<file path="src/rtl/fifo_bit_deser_if.sv">
// Bus bundle for fifo_bit_deser: FIFO pop side plus downstream word handshake.
// master = deserializer, slave = FIFO/consumer environment.
interface fifo_bit_deser_if #(
  parameter int WIDTH = 8
) ();
  logic             fifo_empty;
  logic             fifo_dout;
  logic             fifo_r_en;
  logic [WIDTH-1:0] out_data;
  logic             out_valid;
  logic             out_ready;

  modport master (
    input  fifo_empty,
    input  fifo_dout,
    input  out_ready,
    output fifo_r_en,
    output out_data,
    output out_valid
  );

  modport slave (
    output fifo_empty,
    output fifo_dout,
    output out_ready,
    input  fifo_r_en,
    input  out_data,
    input  out_valid
  );
endinterface

</file>
<file path="src/rtl/fifo_bit_deser.sv">
// Read-side consumer of the 1-bit async FIFO: pops serial bits and
// assembles them into WIDTH-bit words on a valid/ready output.
module fifo_bit_deser #(
  parameter int WIDTH     = 8,
  parameter bit MSB_FIRST = 1'b1
) (
  input  logic clk,
  input  logic rst_n,
  input  logic en,
  output logic busy,
  fifo_bit_deser_if.master bus
);

  localparam int CW = $clog2(WIDTH + 1);

  logic [WIDTH-1:0] shreg_q, shreg_d;
  logic [WIDTH-1:0] data_q, data_d;
  logic [CW-1:0]    cnt_q, cnt_d;
  logic             inflight_q;
  logic             valid_q, valid_d;
  logic             r_en;
  logic             xfer;
  logic [CW:0]      fill;

  // Bits stored plus the one still in the FIFO's read register.
  assign fill = {1'b0, cnt_q} + {{CW{1'b0}}, inflight_q};

  assign r_en = rst_n & en & ~bus.fifo_empty
              & (fill < (CW+1)'(WIDTH));

  assign xfer = (cnt_q == CW'(WIDTH))
              & (~valid_q | bus.out_ready);

  always_comb begin
    shreg_d = shreg_q;
    cnt_d   = cnt_q;
    data_d  = data_q;
    valid_d = valid_q;
    if (inflight_q) begin
      if (MSB_FIRST)
        shreg_d = {shreg_q[WIDTH-2:0], bus.fifo_dout};
      else
        shreg_d = {bus.fifo_dout, shreg_q[WIDTH-1:1]};
      cnt_d = cnt_q + CW'(1);
    end
    if (xfer) begin
      data_d  = shreg_q;
      valid_d = 1'b1;
      cnt_d   = '0;
    end else if (valid_q && bus.out_ready) begin
      valid_d = 1'b0;
    end
  end

  always_ff @(posedge clk) begin
    if (!rst_n) begin
      shreg_q    <= '0;
      data_q     <= '0;
      cnt_q      <= '0;
      inflight_q <= 1'b0;
      valid_q    <= 1'b0;
    end else begin
      shreg_q    <= shreg_d;
      data_q     <= data_d;
      cnt_q      <= cnt_d;
      inflight_q <= r_en;
      valid_q    <= valid_d;
    end
  end

  assign bus.fifo_r_en = r_en;
  assign bus.out_data  = data_q;
  assign bus.out_valid = valid_q;
  assign busy = (cnt_q != '0) | inflight_q | valid_q;

endmodule

</file>
<file path="src/flat_wrapper.sv">
// flat-port wrapper written by rule: the top's interface ports become plain ports
module fifo_bit_deser_flat 
#(
  parameter int WIDTH     = 8,
  parameter bit MSB_FIRST = 1'b1
)
  (clk, rst_n, en, busy, bus_fifo_empty, bus_fifo_dout, bus_out_ready, bus_fifo_r_en, bus_out_data, bus_out_valid);
  fifo_bit_deser_if #(.WIDTH(WIDTH)) bus_i ();
  input  logic clk;
  input  logic rst_n;
  input  logic en;
  output logic busy;
  input wire logic [$bits(bus_i.fifo_empty)-1:0] bus_fifo_empty;
  input wire logic [$bits(bus_i.fifo_dout)-1:0] bus_fifo_dout;
  input wire logic [$bits(bus_i.out_ready)-1:0] bus_out_ready;
  output wire logic [$bits(bus_i.fifo_r_en)-1:0] bus_fifo_r_en;
  output wire logic [$bits(bus_i.out_data)-1:0] bus_out_data;
  output wire logic [$bits(bus_i.out_valid)-1:0] bus_out_valid;
  assign bus_i.fifo_empty = bus_fifo_empty;
  assign bus_i.fifo_dout = bus_fifo_dout;
  assign bus_i.out_ready = bus_out_ready;
  assign bus_fifo_r_en = bus_i.fifo_r_en;
  assign bus_out_data = bus_i.out_data;
  assign bus_out_valid = bus_i.out_valid;
  fifo_bit_deser #(.WIDTH(WIDTH), .MSB_FIRST(MSB_FIRST)) u_core (.clk(clk), .rst_n(rst_n), .en(en), .busy(busy), .bus(bus_i));
endmodule
</file>
<file path="config.mk">
export PLATFORM = ihp-sg13g2
export DESIGN_NAME = fifo_bit_deser_flat
export DESIGN_NICKNAME = d
export VERILOG_FILES = /design/src/rtl/fifo_bit_deser_if.sv /design/src/rtl/fifo_bit_deser.sv /design/src/flat_wrapper.sv
export SDC_FILE = /design/constraint.sdc
export NUM_CORES = 1
export LEC_CHECK = 0
export BUFFER_PORTS_ARGS = -buffer_cell sg13g2_buf_2
export CAP_MARGIN = 25
export CORE_AREA = 20 20 83 86
export CTS_CLUSTER_SIZE = 7
export DETAILED_ROUTE_END_ITERATION = 12
export DIE_AREA = 0 0 103 106
export GPL_TIMING_DRIVEN = 0
export PLACE_DENSITY = 0.76
export SETUP_SLACK_MARGIN = 0.02
export SYNTH_ARGS = -nofsm -noshare
export SYNTH_HDL_FRONTEND = slang
export SYNTH_SLANG_ARGS = --single-unit
</file>
<file path="constraint.sdc">
create_clock -name clk -period 1 [get_ports clk]
set_input_delay 0.15 -clock clk [delete_from_list [all_inputs] [get_ports clk]]
set_output_delay 0.15 -clock clk [all_outputs]
set_load 0.005 [all_outputs]
</file>
==> flow_summary.yaml, run 1 <==
detailed_routing:
  final_antenna_net_count: 0
  dr.first_iter.drc_count: 33
  drc: 0
  wl_per_cell_um: 19.5
  drtPass1Iterations: 4
  vias: 794
  finalWirelength_um: 3090
  vias_per_cell: 5.03
final_layout:
  instances_no_fill: 158
  seq_area_um2: 1080
  final_cell_area_um2: 2430
  layout-drive-gt1-share_pct: 27.2
  syn2layout_area_growth_pct: 29.4
  multi_input_area_um2: 749
  antenna_cells: 0
  fin_nets: 164
  fill_cells: 199
floorplan:
  fp.coreArea_um2: 3770
  rows: 16
  die_w_um: 103
  io_pins: 17
  initial_core_util_pct: 49.8
  chipHeight_um: 106
  nWellTaps: 0
  dieArea_um2: 10900
yosys:
  synth_ff_type: "dfrbpq_1"
  synth_top_area_share_pct: 57.3
  synth_seq_cells: 22
  synth_compound_area_share_pct: 4.34
  synth_comb_area_leader: "simple AND/OR/NAND/NOR gates"
  synth_area_leaders: "dfrbpq_1 (57%), and2_1 (7.7%), mux2_1 (5.8%)"
  synth_simple_gate_area_share_pct: 23.2
  seq_area_frac_synth_pct: 57.3
  synth_area_um2: 1880
  yosysWarnings: 1
  synth_common_cells: "dfrbpq_1 (22), and2_1 (16), nand2_1 (12)"
  synthDistinctLibCells: 20
  synthXorXnorAreaFrac_pct: 3.09
  yosysMostFrequentCell: "dfrbpq_1"
  avgSynthCellArea_um2: 19.0
  synthMuxAreaShare_pct: 7.92
  synthCells: 99
  synth_top_area_cell: "dfrbpq_1"
place:
  place.gp.congestion: 0.486
  port_buffers: 15
  placedInstanceArea_um2: 2210
  pre_cts_slack_ns: -0.186
  hpwl_um: 2260
  place_inst: 141
pwr:
  vdd_ir_drop_max_mv: 3.19
  powerDensity_nw_per_um2: 640
  leakage_nw: 95.5
global_route:
  grt_pass1_wl_um: 5010
  grt_max_degree: 9
  grt_usage_pct: 4.29
  grt_pass1_vias: 873
  antenna_found_initial: 0
  gr-total-overflow: 0
clock_tree:
  htreeDepth: 2
  cts-buffers-inserted: 5
  cts.reportedPaths.clkPinSlew_ns: 0.06
  hold_buffers: 0
  clk_latency_ns: 0.20
  numClockSinks: 22
  clockBufferDepth: 2
  cts_tree: "built"
  root_buffer: "buf_2"
timing:
  setup_viol: 0
  fin_setup_tns_ns: 0
  skew_ns: 0.0104
  drv_fanout: 0
  timing.final.crit_period_ns: 0.964
  hold_violations: 0
  fin_ws_ns: 0.0356
  hold_ws_ns: 0.0880
  rsz0062_at_grt: "no"
  fmax_mhz: 1040
  slew_viol_final: 0
  worst_pin_slew_ns: 0.158
  maxSlewHeadroom_pct: 93.7
  min_period_over_period_pct: 96.4
worst_setup_path:
  cp-start-kind: "flop"
  r2r_cells: 5
  worstSetupEndpointType: "flop"
  required_ns: 1.09
  worstSetupPathType: "flop to flop"
  crit_arrival_ns: 1.05
  cp_max_fo: 8
hold_path:
  hold_depth: 2
  hp-class: "primary input to flop"
run_status:
  status: "finished, final reports clean"
run:
  cap_violations: 0
[final timing paths]
kind | start | end | slack (ns)
worst max-delay path | u_core.cnt_q[0] | u_core.bus.out_data[4] | 0.04
worst max register to register | u_core.cnt_q[0] | u_core.bus.out_data[4] | 0.04
worst min register to register | u_core.shreg_q[7] | u_core.shreg_q[7] | 0.32
worst min-delay path | bus_fifo_empty | u_core.inflight_q | 0.09
[cell families after synthesis]
logic type / count (synthesis)
and+or+nand+nor: 48
DFF: 22
AOI/OAI and AO/OA: 9
muxes: 8
buffers and inverters: 7
xor gates and xnor gates: 4
other: 1
[cell type report]
cell class                      instances  area share, %
Clock buffer                            5           1.86
Buffer                                  6           2.76
Multi-Input combinational cell         69           30.8
Timing Repair Buffer                   31           12.9
Clock inverter                          2          0.447
Tie cell                               22           6.56
Inverter                                1          0.224
Sequential cell                        22           44.4
[routing by layer]
layer / global-route usage, % / routed length [um] / vias to the layer above / part of all wire, %
Metal1: - / - / 441 / -
Metal2: 11.5 / 1750 / 337 / 57
Metal3: 6.39 / 1270 / 16 / 41
Metal4: 0 / 59 / 0 / 1.9
Metal5: 0 / 0 / - / 0
[critical path, cell delays in order (launching register included)]
cell and delay, ns:
dfrbpq_2 0.21, nor3_2 0.13, and3_2 0.19, buf_8 0.08
buf_8 0.08, mux2_1 0.16
[stage by stage]
step / utilization (%) / power (mW)
2_1_floorplan: - / 1.25
3_3_place_gp: 57.5 / 1.26
3_5_place_dp: 58.6 / 1.27
4_1_cts: 62.5 / 1.55
5_1_grt: 64.5 / 1.60
6_report: 64.5 / 1.56
[state kept, by name (all words and copies together), names as in the netlist]
| name | cells |
|---|---|
| u_core.bus.out_data | 8 |
| u_core.shreg_q | 8 |
| u_core.inflight_q | 1 |
| u_core.cnt_q | 4 |
| u_core.bus.out_valid | 1 |
[power breakdown]
| group | switching, mW | internal (mW) |
|---|---|---|
| Sequential | 0.00279 | 1.19 |
| Clock | 0.183 | 0.106 |
| Combinational | 0.0409 | 0.0368 |
[what timing repair did]
item	in CTS	in global routing
hold endpoints to repair	0	0
resized for setup	12	9
setup buffers	6	4
endpoints found under the setup margin	10	9
pin swaps	3	6
[placed cells by master, fill, tap and decap left out]
| cell | count |
|---|---|
| and4_2 | 1 |
| and2_1 | 16 |
| a21oi_1 | 9 |
| nor3_2 | 2 |
| nand3_1 | 1 |
| mux2_2 | 2 |
| xnor2_1 | 2 |
| mux2_1 | 6 |
| xor2_1 | 2 |
| nor3_1 | 4 |
| and3_2 | 1 |
| nand2_1 | 10 |
| buf_8 | 4 |
| nor4_2 | 1 |
| dfrbpq_1 | 20 |
| buf_1 | 10 |
| buf_4 | 1 |
| tiehi | 22 |
| buf_2 | 27 |
| nand2_2 | 2 |
| dfrbpq_2 | 2 |
| inv_1 | 3 |
| nand2b_1 | 9 |
| nor4_1 | 1 |
(Power assumes the default switching activity.)
==> run 2, diff against run 1 <==
--- a/config.mk
+++ b/config.mk
@@ -8,10 +8,12 @@
 export BUFFER_PORTS_ARGS = -buffer_cell sg13g2_buf_2
 export CAP_MARGIN = 25
 export CORE_AREA = 20 20 83 86
+export CTS_BUF_LIST = sg13g2_buf_4
 export CTS_CLUSTER_SIZE = 7
 export DETAILED_ROUTE_END_ITERATION = 12
 export DIE_AREA = 0 0 103 106
 export GPL_TIMING_DRIVEN = 0
+export MAX_ROUTING_LAYER = Metal4
 export PLACE_DENSITY = 0.76
 export SETUP_SLACK_MARGIN = 0.02
 export SYNTH_ARGS = -nofsm -noshare
==> flow_summary.yaml, run 2 (synthesis gave the netlist of run 1 again) <==
floorplan:
  chipHeight_um: 106
  initial_core_util_pct: 49.8
  io_pins: 17
  fp.coreArea_um2: 3770
  rows: 16
  die_w_um: 103
  dieArea_um2: 10900
  nWellTaps: 0
timing:
  skew_ns: 0.00597
  drv_fanout: 0
  slew_viol_final: 0
  fmax_mhz: 1050
  setup_viol: 0
  hold_ws_ns: 0.0984
  worst_pin_slew_ns: 0.158
  rsz0062_at_grt: "yes"
  hold_violations: 0
  min_period_over_period_pct: 94.9
  maxSlewHeadroom_pct: 93.7
  fin_setup_tns_ns: 0
  timing.final.crit_period_ns: 0.949
place:
  placedInstanceArea_um2: 2210
  hpwl_um: 2260
  place.gp.congestion: 0.598
  port_buffers: 15
  place_inst: 141
final_layout:
  final_cell_area_um2: 2430
  antenna_cells: 0
  layout-drive-gt1-share_pct: 27.2
  fill_cells: 195
  instances_no_fill: 151
  final_util_pct: 64.5
  fin_nets: 157
  syn2layout_area_growth_pct: 29.4
  layout_common_cells: "tiehi (22), dfrbpq_1 (18), buf_2 (17)"
  final_common_cell: "tiehi"
global_route:
  grt_max_degree: 9
  gr-total-overflow: 0
  grt_pass1_wl_um: 4910
  grt_usage_pct: 5.85
  antenna_found_initial: 0
  grt_pass1_vias: 853
detailed_routing:
  vias: 756
  metal2_length_um: 1760
  dr.first_iter.drc_count: 26
  top_layer: "Metal4"
  drtPass1Iterations: 4
  finalWirelength_um: 3040
  dr_wl_metal4_um: 14
  drc: 0
  vias_per_cell: 5.01
  wl_per_cell_um: 20.1
  final_antenna_net_count: 0
  metal3_wirelength_um: 1260
clock_tree:
  hold_buffers: 0
  numClockSinks: 22
  cts-buffers-inserted: 5
  cts.reportedPaths.clkPinSlew_ns: 0.04
  cts_tree: "built"
  clockBufferDepth: 2
  root_buffer: "buf_4"
  clk_latency_ns: 0.19
  htreeDepth: 2
worst_setup_path:
  r2r_cells: 5
  reg2reg_from: "u_core.cnt_q[2]"
  reg2reg_setup_slack_ns: 0.05
  worstSetupEndpointType: "flop"
  crit_path_end: "u_core.bus.out_data[4]"
  cp-start-kind: "flop"
  crit_start: "u_core.cnt_q[2]"
  required_ns: 1.07
  worstSetupPathType: "flop to flop"
  cp_max_fo: 8
  crit_arrival_ns: 1.02
  r2r-end: "u_core.bus.out_data[4]"
hold_path:
  hp-class: "primary input to flop"
pwr:
  vdd_ir_drop_max_mv: 4.17
  leakage_nw: 97.1
  powerDensity_nw_per_um2: 680
run:
  cap_violations: 0
run_status:
  status: "finished, final reports clean"
-- run 2: report_power, final --
part | switching, mW | internal (mW)
clock | 0.189 | 0.190
sequential | 0.00410 | 1.20
combinational | 0.0377 | 0.0365
-- run 2: final cells by class --
cell class / count / area [um2] / area share, %
Clock buffer: 5 / 72.6 / 2.98
Buffer: 6 / 96.2 / 3.95
Clock inverter: 2 / 10.9 / 0.447
Inverter: 1 / 5.44 / 0.224
Sequential cell: 22 / 1090 / 44.6
Tie cell: 22 / 160 / 6.56
Multi-Input combinational cell: 69 / 746 / 30.6
Timing Repair Buffer: 24 / 258 / 10.6
-- run 2: layer usage --
metal	track usage, %	vias to the layer above
Metal5	-	-
Metal1	-	429
Metal3	6.39	4
Metal2	10.9	323
Metal4	0	0
-- run 2: per-stage QoR --
step | power [mW] | worst slack (ns)
floorplan | 1.25 | 0.138
global placement | 1.26 | 0.0748
detailed placement | 1.27 | -0.186
CTS | 1.65 | 0.0218
global route | 1.70 | 0.0162
finish | 1.65 | 0.0508
-- run 2: worst min-delay path by stage --
stage	startpoint	to	slack, ns	cells after the start
floorplan	bus_fifo_empty	u_core.inflight_q	0.21	1
global placement	bus_fifo_empty	u_core.inflight_q	0.28	2
detailed placement	bus_fifo_empty	u_core.inflight_q	0.29	2
CTS	bus_fifo_empty	u_core.inflight_q	0.09	2
global route	bus_fifo_empty	u_core.inflight_q	0.09	2
finish	bus_fifo_empty	u_core.inflight_q	0.1	2
-- run 2: what timing repair did --
| item | 4_1_cts | 5_1_grt |
|---|---|---|
| setup buffers | 2 | 1 |
| pin swaps | 3 | 2 |
| setup endpoints to repair | 10 | 6 |
| gates resized for setup | 13 | 8 |
| cloned | 0 | 0 |
-- run 2: worst max-delay path: stages, from the launching register on --
cell and delay [ns]:
dfrbpq_2 0.20, nor3_2 0.13, and3_2 0.19, buf_8 0.08
buf_8 0.08, mux2_1 0.16
